<file path="config.mk">
export PLATFORM = ihp-sg13g2
export DESIGN_NAME = crc_stream_engine_flat
export DESIGN_NICKNAME = d
export VERILOG_FILES = /design/src/rtl/crc_stream_engine_if.sv /design/src/rtl/crc_stream_engine.sv /design/src/flat_wrapper.sv
export SDC_FILE = /design/constraint.sdc
export NUM_CORES = 1
export LEC_CHECK = 0
export BUFFER_PORTS_ARGS = -buffer_cell sg13g2_buf_4
export CORE_MARGIN = 24
export CORE_UTILIZATION = 54
export DETAILED_ROUTE_END_ITERATION = 6
export MAX_ROUTING_LAYER = Metal4
export PLACE_DENSITY = 0.77
export SYNTH_ARGS = -nofsm -noshare
export SYNTH_HDL_FRONTEND = slang
export SYNTH_SLANG_ARGS = --single-unit
</file>
<file path="constraint.sdc">
create_clock -name clk -period 2.04 [get_ports clk]
set_input_delay 0 -clock clk [delete_from_list [all_inputs] [get_ports clk]]
set_output_delay 0 -clock clk [all_outputs]
set_load 0.005 [all_outputs]
</file>
<file path="src/rtl/crc_stream_engine_if.sv">
// rtl/crc_stream_engine_if.sv - input/output beat streams of the CRC stream engine
interface crc_stream_engine_if #(
    parameter int DATA_W = 8
) ();
    logic              in_valid;
    logic              in_ready;
    logic [DATA_W-1:0] in_data;
    logic              in_last;
    logic              out_valid;
    logic              out_ready;
    logic [DATA_W-1:0] out_data;
    logic              out_last;

    modport slave (
        input  in_valid, in_data, in_last, out_ready,
        output in_ready, out_valid, out_data, out_last
    );

    modport master (
        output in_valid, in_data, in_last, out_ready,
        input  in_ready, out_valid, out_data, out_last
    );
endinterface

</file>
<file path="src/rtl/crc_stream_engine.sv">
// rtl/crc_stream_engine.sv - streaming CRC generator/appender and checker
module crc_stream_engine #(
    parameter int               DATA_W  = 8,
    parameter int               CRC_W   = 16,
    parameter logic [CRC_W-1:0] POLY    = 16'h1021,
    parameter logic [CRC_W-1:0] INIT    = 16'hFFFF,
    parameter logic [CRC_W-1:0] XOR_OUT = 16'h0000,
    parameter logic [CRC_W-1:0] RESIDUE = 16'h0000
) (
    input  logic                 clk,
    input  logic                 reset,
    input  logic                 mode,
    crc_stream_engine_if.slave   strm,
    output logic                 status_valid,
    output logic                 crc_ok,
    output logic [15:0]          err_cnt,
    output logic                 busy
);
    localparam int NCHUNK = CRC_W / DATA_W;
    localparam int CNT_W  = $clog2(NCHUNK + 1);

    typedef enum logic [1:0] {IDLE, DATA, APPEND} state_t;

    state_t             state;
    state_t             state_nxt;
    logic [CRC_W-1:0]   crc_q;
    logic               mode_q;
    logic [CNT_W-1:0]   chunk_cnt;
    logic               out_valid_q;
    logic [DATA_W-1:0]  out_data_q;
    logic               out_last_q;

    logic               in_ready_w;
    logic               in_fire;
    logic               out_fire;
    logic               first_beat;
    logic               frame_check;
    logic [CRC_W-1:0]   crc_next;
    logic [CRC_W-1:0]   crc_fin;
    logic               append_slot;

    // MSB-first, non-reflected CRC update over one whole beat
    function automatic logic [CRC_W-1:0] crc_step(input logic [CRC_W-1:0] c_in,
                                                  input logic [DATA_W-1:0] d);
        logic [CRC_W-1:0] c;
        c = c_in;
        for (int i = DATA_W - 1; i >= 0; i--) begin
            if (c[CRC_W-1] ^ d[i]) c = (c << 1) ^ POLY;
            else                   c = c << 1;
        end
        return c;
    endfunction

    // Input is blocked during append, while the output register is full, and in reset
    assign in_ready_w  = !reset && (state != APPEND) && (!out_valid_q || strm.out_ready);
    assign in_fire     = strm.in_valid && in_ready_w;
    assign out_fire    = out_valid_q && strm.out_ready;
    assign first_beat  = (state == IDLE);
    assign frame_check = first_beat ? mode : mode_q;
    assign crc_next    = crc_step(first_beat ? INIT : crc_q, strm.in_data);
    assign crc_fin     = crc_q ^ XOR_OUT;
    assign append_slot = (state == APPEND) && (chunk_cnt != CNT_W'(NCHUNK))
                         && (!out_valid_q || strm.out_ready);

    assign strm.in_ready  = in_ready_w;
    assign strm.out_valid = out_valid_q;
    assign strm.out_data  = out_data_q;
    assign strm.out_last  = out_last_q;
    assign busy           = (state != IDLE);

    // State register
    always_ff @(posedge clk) begin
        if (reset) state <= IDLE;
        else       state <= state_nxt;
    end

    // Next-state: frames end in IDLE (check) or go through APPEND (generate)
    always_comb begin
        state_nxt = state;
        case (state)
            IDLE: begin
                if (in_fire) begin
                    if (!strm.in_last)     state_nxt = DATA;
                    else if (!frame_check) state_nxt = APPEND;
                end
            end
            DATA: begin
                if (in_fire && strm.in_last) state_nxt = frame_check ? IDLE : APPEND;
            end
            APPEND: begin
                if (out_fire && out_last_q) state_nxt = IDLE;
            end
            default: state_nxt = IDLE;
        endcase
    end

    // Datapath: CRC register, output register, chunk counter, check verdict
    always_ff @(posedge clk) begin
        if (reset) begin
            crc_q        <= INIT;
            mode_q       <= 1'b0;
            chunk_cnt    <= '0;
            out_valid_q  <= 1'b0;
            out_data_q   <= '0;
            out_last_q   <= 1'b0;
            status_valid <= 1'b0;
            crc_ok       <= 1'b0;
            err_cnt      <= 16'h0000;
        end else begin
            status_valid <= 1'b0;
            if (in_fire) begin
                crc_q       <= crc_next;
                out_valid_q <= 1'b1;
                out_data_q  <= strm.in_data;
                out_last_q  <= frame_check && strm.in_last;
                chunk_cnt   <= '0;
                if (first_beat) mode_q <= mode;
                if (frame_check && strm.in_last) begin
                    status_valid <= 1'b1;
                    crc_ok       <= (crc_next == RESIDUE);
                end
            end else if (append_slot) begin
                out_valid_q <= 1'b1;
                out_data_q  <= crc_fin[(NCHUNK - 1 - int'(chunk_cnt)) * DATA_W +: DATA_W];
                out_last_q  <= (chunk_cnt == CNT_W'(NCHUNK - 1));
                chunk_cnt   <= chunk_cnt + CNT_W'(1);
            end else if (out_fire) begin
                out_valid_q <= 1'b0;
            end
            if (status_valid && !crc_ok && err_cnt != 16'hFFFF) err_cnt <= err_cnt + 16'd1;
        end
    end
endmodule

</file>
<file path="src/flat_wrapper.sv">
// flat-port wrapper written by rule: the top's interface ports become plain ports
module crc_stream_engine_flat 
#(
    parameter int               DATA_W  = 8,
    parameter int               CRC_W   = 16,
    parameter logic [CRC_W-1:0] POLY    = 16'h1021,
    parameter logic [CRC_W-1:0] INIT    = 16'hFFFF,
    parameter logic [CRC_W-1:0] XOR_OUT = 16'h0000,
    parameter logic [CRC_W-1:0] RESIDUE = 16'h0000
)
  (clk, reset, mode, status_valid, crc_ok, err_cnt, busy, strm_in_valid, strm_in_data, strm_in_last, strm_out_ready, strm_in_ready, strm_out_valid, strm_out_data, strm_out_last);
  crc_stream_engine_if #(.DATA_W(DATA_W)) strm_i ();
  input  logic clk;
  input  logic reset;
  input  logic mode;
  output logic status_valid;
  output logic crc_ok;
  output logic [15:0] err_cnt;
  output logic busy;
  input wire logic [$bits(strm_i.in_valid)-1:0] strm_in_valid;
  input wire logic [$bits(strm_i.in_data)-1:0] strm_in_data;
  input wire logic [$bits(strm_i.in_last)-1:0] strm_in_last;
  input wire logic [$bits(strm_i.out_ready)-1:0] strm_out_ready;
  output wire logic [$bits(strm_i.in_ready)-1:0] strm_in_ready;
  output wire logic [$bits(strm_i.out_valid)-1:0] strm_out_valid;
  output wire logic [$bits(strm_i.out_data)-1:0] strm_out_data;
  output wire logic [$bits(strm_i.out_last)-1:0] strm_out_last;
  assign strm_i.in_valid = strm_in_valid;
  assign strm_i.in_data = strm_in_data;
  assign strm_i.in_last = strm_in_last;
  assign strm_i.out_ready = strm_out_ready;
  assign strm_in_ready = strm_i.in_ready;
  assign strm_out_valid = strm_i.out_valid;
  assign strm_out_data = strm_i.out_data;
  assign strm_out_last = strm_i.out_last;
  crc_stream_engine #(.DATA_W(DATA_W), .CRC_W(CRC_W), .POLY(POLY), .INIT(INIT), .XOR_OUT(XOR_OUT), .RESIDUE(RESIDUE)) u_core (.clk(clk), .reset(reset), .mode(mode), .strm(strm_i), .status_valid(status_valid), .crc_ok(crc_ok), .err_cnt(err_cnt), .busy(busy));
endmodule
</file>
Yosys cells after proc, flatten, opt, wreduce, memory -nomap -nowiden
Cells that the tools add are included.
Widths: inputs -> output; s select.
{"block": "classes", "add_sub_neg": 3, "multipliers": 0, "n_div": 0, "magnitude_cmp": 0, "n_eq_ne": 10, "shift": 1, "muxes": 25, "n_bitwise": 17, "n_reduce_logical": 24}
{"op": "$mux 13", "count": 8}
{"op": "$shiftx 16x32->8", "count": 1}
{"op": "$not 3->3", "count": 8}
{"op": "$add 16x1->16 const B", "count": 1}
{"op": "$logic_not 16->1", "count": 1}
{"op": "$mux 16", "count": 1}
{"op": "$mux 8", "count": 2}
{"op": "$ne 16x16->1 const B", "count": 1}
{"op": "$mux 2", "count": 6}
{"op": "$logic_and 1x1->1", "count": 11}
{"op": "$xor 1x1->1", "count": 8}
{"op": "$mux 1", "count": 7}
{"op": "$ne 2x2->1 const B", "count": 3}
{"op": "$pmux 2 s3", "count": 1}
{"op": "$eq 2x1->1 const B", "count": 2}
{"op": "$ne 2x1->1 const B", "count": 2}
{"op": "$reduce_and 4->1", "count": 1}
{"op": "$reduce_bool 2->1", "count": 2}
{"op": "$reduce_or 2->1", "count": 2}
{"op": "$logic_not 1->1", "count": 3}
{"op": "$ne 3x3->1 const B", "count": 1}
{"op": "$reduce_bool 3->1", "count": 1}
{"op": "$sub 1x2->3 const A", "count": 1}
{"op": "$add 2x1->2 const B", "count": 1}
{"op": "other kinds (5)", "count": 5}
{"block": "totals", "register_bits": 49, "latchBits": 0, "mem_bits_rw": 0, "rom_bits": 0, "in_bits": 14, "output_inout_bits": 30, "word_cells": 90, "mem_count": 0}

Longest topological paths before layout
Gate-level depths: netlist of the first run.
{"block": "logic_depth", "ltp_word": 19, "depth_mapped": 8, "ltp_nobuf": 7}

Least setup slack after synthesis of the first run
OpenSTA, ideal clock, no wires.
{"block": "synth_timing", "path_type": "register -> register", "startpoint": "reg u_core.err_cnt[1]", "endpoint": "reg u_core.err_cnt[15]", "setup_ns": 0.124, "arrival_time_ns": 1.240, "t_required_ns": 1.916, "slack_ns": 0.675, "stages_incl_launch_ff": 8, "path_buffers": 0, "period_less_slack_ns": 1.365, "path_cell_list": "dfrbpq_1 -> and4_2 -> and4_1 -> nand2_2 -> nor4_2 -> nand3_1 -> or2_1 -> a21oi_2"}
{"block": "synth_via", "elab_chain_len": 2, "word_cells_on_any_way": 3, "cone_classes": "1 x add/sub; 1 x eq/ne; 1 x reduce/logical"}
{"item": "start, declared", "line_no": "crc_stream_engine.sv:16", "text": "output logic [15:0] err_cnt,"}
{"item": "start signal, assigned", "line_no": "crc_stream_engine.sv:130", "text": "if (status_valid && !crc_ok && err_cnt != 16'hFFFF) err_cnt <= err_cnt + 16'd1;"}
{"item": "parallel branches: the longest is 2 deep, another holds $add 16x1->16"}
Parallel ways; which one is timed is not known.
A chain may end at the register's enable or synchronous reset.

Worst setup path after layout of the first run
{"block": "layout_timing", "startpoint": "reg u_core.state[0]", "endpoint": "reg u_core.out_data_q[1] (netlist: u_core.strm.out_data[1])"}
{"block": "layout_via", "elab_chain_len": 5, "word_cells_on_any_way": 9, "cone_classes": "2 x eq/ne; 1 x mux; 6 x reduce/logical"}
{"item": "start, declared", "line_no": "crc_stream_engine.sv:24", "text": "state_t state;"}
{"item": "start signal, assigned", "line_no": "crc_stream_engine.sv:74", "text": "else state <= state_nxt;"}
{"item": "$ne 2x2->1", "line_no": "crc_stream_engine.sv:55", "text": "assign in_ready_w = !reset && (state != APPEND) && (!out_valid_q || strm.out_ready);"}
{"item": "$logic_and 1x1->1 (2 in a row)", "line_no": "crc_stream_engine.sv:55"}
{"item": "$logic_and 1x1->1", "line_no": "crc_stream_engine.sv:56", "text": "assign in_fire = strm.in_valid && in_ready_w;"}
{"item": "$mux 8 / $reduce_bool 2->1 (equally long branches)"}
{"item": "end signal, assigned", "line_no": "crc_stream_engine.sv:114", "text": "out_data_q <= strm.in_data;"}
{"item": "end signal, assigned", "line_no": "crc_stream_engine.sv:124", "text": "out_data_q <= crc_fin[(NCHUNK - 1 - int'(chunk_cnt)) * DATA_W +: DATA_W];"}
{"item": "end, declared", "line_no": "crc_stream_engine.sv:30", "text": "logic [DATA_W-1:0] out_data_q;"}
Several ways; a longest one is shown, not always the timed one.

==> results of run 1 <==
cells by family (layout without fill, tap and decap cells):
kind of cell,after synthesis,count (layout),synth area share
and+or+nand+nor,124,124,0.208
xor gates and xnor gates,52,52,0.142
muxes,6,6,0.0205
AOI/OAI and AO/OA,68,68,0.133
buffers and inverters,33,107,0.0427
DFF,49,49,0.452
other,1,49,0.00137
worst min-delay path by stage:
stage / end / start / depth (start not counted) / slack, ns
after floorplan: strm_in_ready / reset / 1 / 0.03
after global placement: u_core.state[0] / strm_in_last / 2 / 0.17
after detailed placement: u_core.strm.out_data[4] / reset / 2 / 0.17
after CTS: u_core.strm.out_data[6] / strm_in_data[6] / 3 / 0.01
after global routing: u_core.strm.out_data[7] / strm_in_data[7] / 3 / 0.02
final: u_core.strm.out_data[7] / strm_in_data[7] / 3 / 0.03
layer usage:
metal	track usage	wire, um	vias up
Metal4	0	196	0
Metal2	0.172	5480	1140
Metal5	-	0	-
Metal1	-	-	1356
Metal3	0.0979	4390	47
cell type report:
type	instances	share of cell area
Clock inverter	7	0.00575
Sequential cell	49	0.362
Timing Repair Buffer	74	0.141
Clock buffer	9	0.0197
Inverter	17	0.0140
Multi-Input combinational cell	250	0.404
Tie cell	49	0.0537
stage by stage:
step                power [mW]  setup slack, ns  hold slack, ns   util
detailed placement        1.68            0.506           0.170  0.675
CTS                       2.08            0.305          0.0132  0.709
global placement          1.68            0.573           0.166  0.675
global route              2.16            0.136          0.0177  0.709
finish                    2.07            0.284          0.0277  0.709
floorplan                 1.58            0.675          0.0294      -
power by group:
group	internal, mW	switching [mW]
registers	1.33	0.0345
logic	0.148	0.161
clock network	0.173	0.218
total	1.65	0.414
placed cells by master, fill, tap and decap left out, types with 4 or more instances in the layout:
cell,count
a21oi_1,26
a221oi_1,9
a22oi_1,11
and2_1,8
and4_1,4
buf_1,22
buf_4,52
dfrbpq_1,49
dlygate4sd3_1,9
inv_1,24
mux2_1,6
nand2_1,17
nand2b_1,6
nand3_1,8
nand4_1,4
nor2_1,45
nor2b_1,4
nor3_1,10
nor3_2,4
o21ai_1,18
or2_1,7
tiehi,49
xnor2_1,34
xor2_1,18
flip-flops by register name, indices dropped and copies added (netlist names), 2 cells and up:
| signal | cells |
|---|---|
| u_core.crc_fin | 16 |
| u_core.err_cnt | 16 |
| u_core.strm.out_data | 8 |
| u_core.chunk_cnt | 2 |
| u_core.state | 2 |
critical path, cell delays in order (launching register included):
cell           delay (ns)
dfrbpq_1             0.24
nor2b_1              0.09
nor3_2               0.11
and2_1               0.21
buf_1                0.21
buf_1                0.17
a21oi_1              0.10
a221oi_1             0.12
dlygate4sd3_1        0.39
==> qor.yml, run 1 <==
design.core.area_mm2: 0.00934
regArea_mm2: 0.00240
endpoint: "u_core.strm.out_data[1]"
clk_pin_slew_ns: 0.05
yosys.area.top_type: "dfrbpq_1"
drv_cap: 0
reg2reg_depth: 8
fill_cells: 474
cts_root_buffer: "buf_4"
min_period_ns: 1.76
stdcell_count: 455
yosysWarnings: 1
synth_cell_types: 33
cts_setup_buffers: 0
rrSetupSlack_ns: 0.28
vias_per_cell: 5.59
crit_start: "u_core.state[0]"
hold_violations: 0
drcViolationCount: 0
gp_congestion: 0.635
antenna_cells: 0
maxSlewViolCount: 0
wl_per_cell_um: 22.1
boundaryPins: 44
dieArea_mm2: 0.0217
cp.arrival_ns: 1.88
overflow: 0
tns_ns: 0
grt_antenna_before_repair: 0
grt_max_degree: 9
regToRegStartpoint: "u_core.state[0]"
hold_path_class: "in -> reg"
hpwl_um: 7930
clock_sinks: 49
synth_commonest_cells: "dfrbpq_1 (49), nor2_1 (45), xnor2_1 (34)"
placed_cells: 430
cts_made_buffers: 9
worstMarginPinSlew_ns: 0.331
leakagePower_nw: 202
peakVddDrop_uv: 2360
die_height_um: 147
critPathRequiredTime_ns: 2.17
synth_seq_cells: 49
synth_ff_type: "dfrbpq_1"
first_iter_violations: 179
synthMostInstantiatedCell: "dfrbpq_1"
grt_pass1_wl_um: 15900
setup_viol: 0
synth_area_mm2: 0.00531
clock_skew_ns: 0.00507
fin_area_mm2: 0.00662
setup.worst_path.end_class: "register"
synth_top_area_share: 0.452
grt_pass1_vias: 2539
drv_fanout: 0
cts_tree: "done"
status: "complete, no violations"
yosys-top-cells-area: "dfrbpq_1 (45%), xnor2_1 (9.3%), nor2_1 (6.2%)"
drive_above_1_share: 0.138
row_count: 25
clockBufferDepth: 2
ctsResizeCount: 0
start_util: 0.568
ctsHoldBuffers: 9
finalCritPeriodShare: 0.861
cp-start-kind: "register"
ant_nets: 0
nets: 464
rsz0062_at_grt: "no"
relSlewSlack: 0.868
netlist_instances: 333
routed_wl_um: 10100
grt_usage: 0.0906
area_growth_pct: 24.7
multi_input_area_mm2: 0.00267
dpl-instance-area_mm2: 0.00631
num_tap_cells: 0
syn_area_per_cell_um2: 15.9
first_pass_iters: 4
p_per_area_mw_per_mm2: 312
seq_area_frac_synth: 0.452
vias: 2543
path_class: "reg -> reg"
h-tree-depth: 3
portBuffers: 43
reg2reg_to: "u_core.strm.out_data[1]"
die_w_um: 147
critPathMaxFanout: 8
clk_latency_ns: 0.24
fmax_mhz: 570
No activity file was read; power rests on OpenSTA's default activity.
==> run 2: changes to the inputs <==
--- a/config.mk
+++ b/config.mk
@@ -6,11 +6,13 @@
 export NUM_CORES = 1
 export LEC_CHECK = 0
 export BUFFER_PORTS_ARGS = -buffer_cell sg13g2_buf_4
+export CELL_PAD_IN_SITES_DETAIL_PLACEMENT = 0
+export CELL_PAD_IN_SITES_GLOBAL_PLACEMENT = 1
 export CORE_MARGIN = 24
-export CORE_UTILIZATION = 54
+export CORE_UTILIZATION = 50
 export DETAILED_ROUTE_END_ITERATION = 6
 export MAX_ROUTING_LAYER = Metal4
-export PLACE_DENSITY = 0.77
+export PLACE_DENSITY_LB_ADDON = 0.1
 export SYNTH_ARGS = -nofsm -noshare
 export SYNTH_HDL_FRONTEND = slang
 export SYNTH_SLANG_ARGS = --single-unit
==> qor.yml, run 2 (synthesized netlist as in run 1, its figures left out) <==
setup.worst_path.end_class: "register"
gp_congestion: 0.577  # -9.3%
final_common_cell: "buf_4"
wl_metal4_um: 227  # +16%
grt_usage: 0.0886  # -0.00202
overflow: 0  # unchanged
first_pass_iters: 4  # unchanged
nets: 464  # unchanged
hpwl_um: 7840  # -1.1%
grt_pass1_wl_um: 16500  # +3.3%
wl_metal2_um: 5340  # -2.6%
min_period_ns: 1.55  # -0.210 ns
clockBufferDepth: 2  # unchanged
cts_root_buffer: "buf_4"
ctsResizeCount: 0  # unchanged
die_w_um: 151  # +2.6%
num_tap_cells: 0  # unchanged
rsz0062_at_grt: "no"
grt_antenna_before_repair: 0  # unchanged
hold_violations: 0  # unchanged
cts_tree: "done"
relSlewSlack: 0.857  # -0.0115
drv_fanout: 0  # unchanged
clk_latency_ns: 0.23  # about the same
critPathRequiredTime_ns: 2.15  # -0.02 ns
h-tree-depth: 3  # unchanged
dieArea_mm2: 0.0228  # +5.4%
area_growth_pct: 24.7  # unchanged
boundaryPins: 44  # unchanged
critPathMaxFanout: 4  # -4
antenna_cells: 0  # unchanged
final_cell_mix: "buf_4 (52), dfrbpq_1 (49), tiehi (49), nor2_1 (45), xnor2_1 (34)"
vias_per_cell: 5.54  # -0.90%
p_sw_uw: 411  # -0.54%
row_count: 26  # +4.0%
die_height_um: 151  # +2.6%
pwr-share-comb: 0.150  # about the same
pwr-share-seq: 0.662  # about the same
dp_slack_ns: 0.506  # +0.000636 ns
clockPowerShare: 0.189  # about the same
peakVddDrop_uv: 2620  # +11%
fmax_mhz: 647  # +14%
ant_nets: 0  # unchanged
path_cells: "dlygate4sd3_1, buf_4, xnor2_1, xnor2_1, mux2_1, a221oi_1, o21ai_1, or4_1, a21oi_1"
path_class: "in -> reg"
metal3_length_um: 4510  # +2.8%
switching_share: 0.199  # -0.000741
drive_above_1_share: 0.138  # unchanged
design.core.area_mm2: 0.0101  # +8.0%
grt_max_degree: 9  # unchanged
wl_per_cell_um: 22.1  # +0.11%
p_per_area_mw_per_mm2: 312  # -0.17%
dpl-instance-area_mm2: 0.00631  # unchanged
clk_pin_slew_ns: 0.05  # about the same
vias: 2520  # -0.90%
path_buf_inv: 2  # -1
clock_sinks: 49  # unchanged
first_iter_violations: 203  # +13%
critical_path.max_stage_delay_ns: 0.36  # -0.03 ns
cp_top_family: "buffers and inverters"
finalCritPeriodShare: 0.758  # -0.103
hold_path_class: "in -> reg"
cts_made_buffers: 9  # unchanged
holdWs_ns: 0.0128  # -0.0149 ns
tns_ns: 0  # unchanged
drcViolationCount: 0  # unchanged
setup_ws_ns: 0.494  # +0.210 ns
portBuffers: 43  # unchanged
cp.arrival_ns: 1.65  # -0.23 ns
intPower_mw: 1.65  # about the same
routed_wl_um: 10100  # +0.11%
clock_skew_ns: 0.00755  # +0.00249 ns
cp-start-kind: "input port"
fin_area_mm2: 0.00662  # unchanged
maxSlewViolCount: 0  # unchanged
start_util: 0.526  # -0.0423
worstMarginPinSlew_ns: 0.360  # +0.0290 ns
drv_cap: 0  # unchanged
status: "complete, no violations"
setup_viol: 0  # unchanged
leakagePower_nw: 248  # +23%
critPathMostFrequentCell: "xnor2_1"
grt_pass1_vias: 2660  # +4.8%
cp_slowest_cell: "dlygate4sd3_1"
## run 2: final cells by class
class | instances | area, um^2
clock buffers | 9 | 131
clock inverters | 7 | 38.1
fillers | 540 | 3470
inverters | 17 | 92.5
multi-input cells | 250 | 2670
flip-flops and latches | 49 | 2400
tie cells | 49 | 356
repair buffers | 74 | 931
## run 2: repair_timing
| item | 4_1_cts | 5_1_grt |
|---|---|---|
| hold buffers | 9 | 0 |
| setup buffers | 0 | 0 |
| hold endpoints to repair | 8 | 0 |
## run 2: power groups by stage
stage / logic, mW / clock network, mW / registers [mW]
2_1_floorplan: 0.204 / 0 / 1.37
3_3_place_gp: 0.294 / 0 / 1.38
3_5_place_dp: 0.295 / 0 / 1.38
4_1_cts: 0.308 / 0.404 / 1.37
5_1_grt: 0.344 / 0.443 / 1.37
6_report: 0.309 / 0.390 / 1.37
## run 2: stage by stage
stage	util	total power, mW	cells
finish	0.656	2.06	455
global placement	0.625	1.68	430
detailed placement	0.625	1.68	430
CTS	0.656	2.08	455
floorplan	-	1.58	381
global route	0.656	2.16	455
## run 2: worst paths after layout
path | cells after the start | slack (ns) | to | startpoint
worst max-delay path | 9 | 0.49 | u_core.crc_ok | strm_in_data[0]
worst min-delay path | 3 | 0.01 | u_core.strm.out_valid | strm_out_ready
worst max register to register | 8 | 0.50 | u_core.crc_ok | u_core.state[0]
worst min register to register | 2 | 0.31 | u_core.mode_q | u_core.mode_q
## run 2: worst reg2reg max path, delay by kind of cell (launching register included)
kind            cells  stage delay [ns]
simple gates        6             0.95
flops               1             0.24
buf+inv             1             0.15
compound gates      1             0.08
## run 2: layer usage
layer,global-route usage,part of all wire,vias up
Metal3,0.0987,0.45,45
Metal2,0.163,0.53,1116
Metal4,0.000820,0.023,0
Metal5,-,0,-
Metal1,-,-,1359
==> run 3: changes to the inputs <==
--- a/config.mk
+++ b/config.mk
@@ -9,7 +9,7 @@
 export CELL_PAD_IN_SITES_DETAIL_PLACEMENT = 0
 export CELL_PAD_IN_SITES_GLOBAL_PLACEMENT = 1
 export CORE_MARGIN = 24
-export CORE_UTILIZATION = 50
+export CORE_UTILIZATION = 42
 export DETAILED_ROUTE_END_ITERATION = 6
 export MAX_ROUTING_LAYER = Metal4
 export PLACE_DENSITY_LB_ADDON = 0.1
==> constraint.sdc (replaced) <==
create_clock -name clk -period 1.4 [get_ports clk]
set_input_delay 0 -clock clk [delete_from_list [all_inputs] [get_ports clk]]
set_output_delay 0 -clock clk [all_outputs]
set_load 0.005 [all_outputs]
==> qor.yml, run 3 (synthesized netlist as in run 1, its figures left out) <==
status: "complete, no violations"
clock_skew_ns: 0.00888  # +0.00133 ns
p_per_area_mw_per_mm2: 439  # +41%
multi_input_area_mm2: 0.00269  # +0.68%
pwr-share-seq: 0.651  # -0.011
setup_ws_ns: 0.0429  # -0.451 ns
ant_nets: 0  # unchanged
design.core.area_mm2: 0.0123  # +22%
p_total_mw: 3.06  # +48%
holdWs_ns: 0.0232  # +0.0104 ns
cp-start-kind: "register"
clockBufferDepth: 2  # unchanged
cts_tree: "done"
hold_path_class: "in -> reg"
first_iter_violations: 120  # -41%
min_period_ns: 1.36
nets: 505  # +8.8%
finalCritPeriodShare: 0.969
grt_usage: 0.0799  # -0.00865
drive_above_1_share: 0.165  # +0.0269
p_sw_uw: 612  # +49%
start_util: 0.431  # -0.0947
critical_path.max_stage_delay_ns: 0.21  # -0.15 ns
tns_ns: 0  # unchanged
clockPowerShare: 0.185  # -0.004
peakVddDrop_uv: 5360  # +100%
num_tap_cells: 0  # unchanged
worstMarginPinSlew_ns: 0.199  # -0.161 ns
critPathRequiredTime_ns: 1.51  # -0.64 ns
grt_max_degree: 9  # unchanged
pwr-share-comb: 0.164  # +0.014
portBuffers: 43  # unchanged
grt_pass1_vias: 2678  # +0.68%
maxSlewViolCount: 0  # unchanged
antenna_cells: 0  # unchanged
drcViolationCount: 0  # unchanged
wl_per_cell_um: 21.8  # -1.8%
relSlewSlack: 0.921  # +0.0641
critPathMaxFanout: 7  # +3
setup_viol: 0  # unchanged
final_common_cell: "buf_1"
cts_made_buffers: 9  # unchanged
dieArea_mm2: 0.0257  # +13%
fill_cells: 722  # +34%
final_cell_mix: "buf_1 (56), buf_4 (52), tiehi (49), nor2_1 (45), dfrbpq_1 (43)"
overflow: 0  # unchanged
row_count: 29  # +12%
path_class: "reg -> reg"
clock_sinks: 49  # unchanged
cp.arrival_ns: 1.46  # -0.19 ns
cts_root_buffer: "buf_4"
leakagePower_nw: 365  # +47%
first_pass_iters: 4  # unchanged
fin_area_mm2: 0.00698  # +5.3%
cp_slowest_cell: "dfrbpq_2"
die_w_um: 160  # +6.2%
cp_top_family: "simple AND/OR/NAND/NOR gates"
area_growth_pct: 31.4
hpwl_um: 8470  # +8.0%
routed_wl_um: 10800  # +7.1%
grt_antenna_before_repair: 0  # unchanged
gp_congestion: 0.625  # +8.3%
h-tree-depth: 3  # unchanged
hold_violations: 0  # unchanged
regArea_mm2: 0.00241  # +0.45%
clk_pin_slew_ns: 0.05  # about the same
intPower_mw: 2.45  # +48%
rsz0062_at_grt: "yes"
drv_fanout: 0  # unchanged
die_height_um: 160  # +6.2%
path_buf_inv: 1  # -1
clk_latency_ns: 0.23  # about the same
grt_pass1_wl_um: 17000  # +3.6%
fmax_mhz: 737
dp_slack_ns: -0.0285  # -0.535 ns
vias: 2618  # +3.9%
drv_cap: 0  # unchanged
vias_per_cell: 5.28  # -4.7%
setup.worst_path.end_class: "register"
path_cells: "nor2_2, buf_1, nand2_1, o21ai_1, and3_2, nand4_1, or4_1, a21oi_2"
dpl-instance-area_mm2: 0.00648  # +2.8%
switching_share: 0.200  # +0.000901
boundaryPins: 44  # unchanged
-- run 3: changes by cell type in the layout (fill, tap and decap cells not counted), sizes merged --
cell / previous run / this run
buf: 74 / 117
dlygate4sd3: 9 / 7
-- run 3: worst register-to-register path: stages (launching register included) --
cell	delay (ns)
dfrbpq_2	0.21
nor2_2	0.18
buf_1	0.12
nand2_1	0.08
o21ai_1	0.06
and3_2	0.20
nand4_1	0.12
or4_1	0.20
a21oi_2	0.07
-- run 3: final timing paths --
check                           slack, ns            start                       to  depth (start not counted)
worst min register to register       0.31    u_core.mode_q            u_core.mode_q                          2
worst max register to register       0.04  u_core.state[0]            u_core.crc_ok                          8
worst min-delay path                 0.02  strm_in_data[7]  u_core.strm.out_data[7]                          3
worst max-delay path                 0.04  u_core.state[0]            u_core.crc_ok                          8
-- run 3: power by group through the flow --
stage / clock, mW / combinational, mW / sequential (mW)
floorplan: 0 / 0.297 / 2.00
global placement: 0 / 0.457 / 2.01
detailed placement: 0 / 0.460 / 2.01
CTS: 0.592 / 0.479 / 1.99
global route: 0.649 / 0.562 / 2.00
finish: 0.566 / 0.502 / 1.99
-- run 3: repair_timing --
action                     4_1_cts  5_1_grt
hold endpoints to repair         8        0
hold buffers                     7        0
gates resized for setup          1       15
pin swaps                        1       13
setup endpoints to repair        1       23
setup buffers                    2       20
-- run 3: per-layer routing --
| layer | share of wire | vias to the layer above | wire, um | track usage |
|---|---|---|---|---|
| Metal5 | 0 | - | 0 | - |
| Metal4 | 0.017 | 0 | 180 | 0 |
| Metal3 | 0.42 | 43 | 4580 | 0.0900 |
| Metal2 | 0.56 | 1130 | 6040 | 0.147 |
| Metal1 | - | 1445 | - | - |
-- run 3: per-stage QoR --
stage / util / cells
final: 0.567 / 496
after floorplan: - / 381
after CTS: 0.551 / 476
after global placement: 0.527 / 451
after global routing: 0.567 / 496
after detailed placement: 0.527 / 451
-- run 3: area by class of cell --
type                       instances  share of cell area
clock inverter                     7             0.00546
sequential                        49               0.346
multi-input combinational        250               0.386
tie                               49              0.0510
clock buffer                       9              0.0187
timing repair buffer             115               0.180
inverter                          17              0.0133
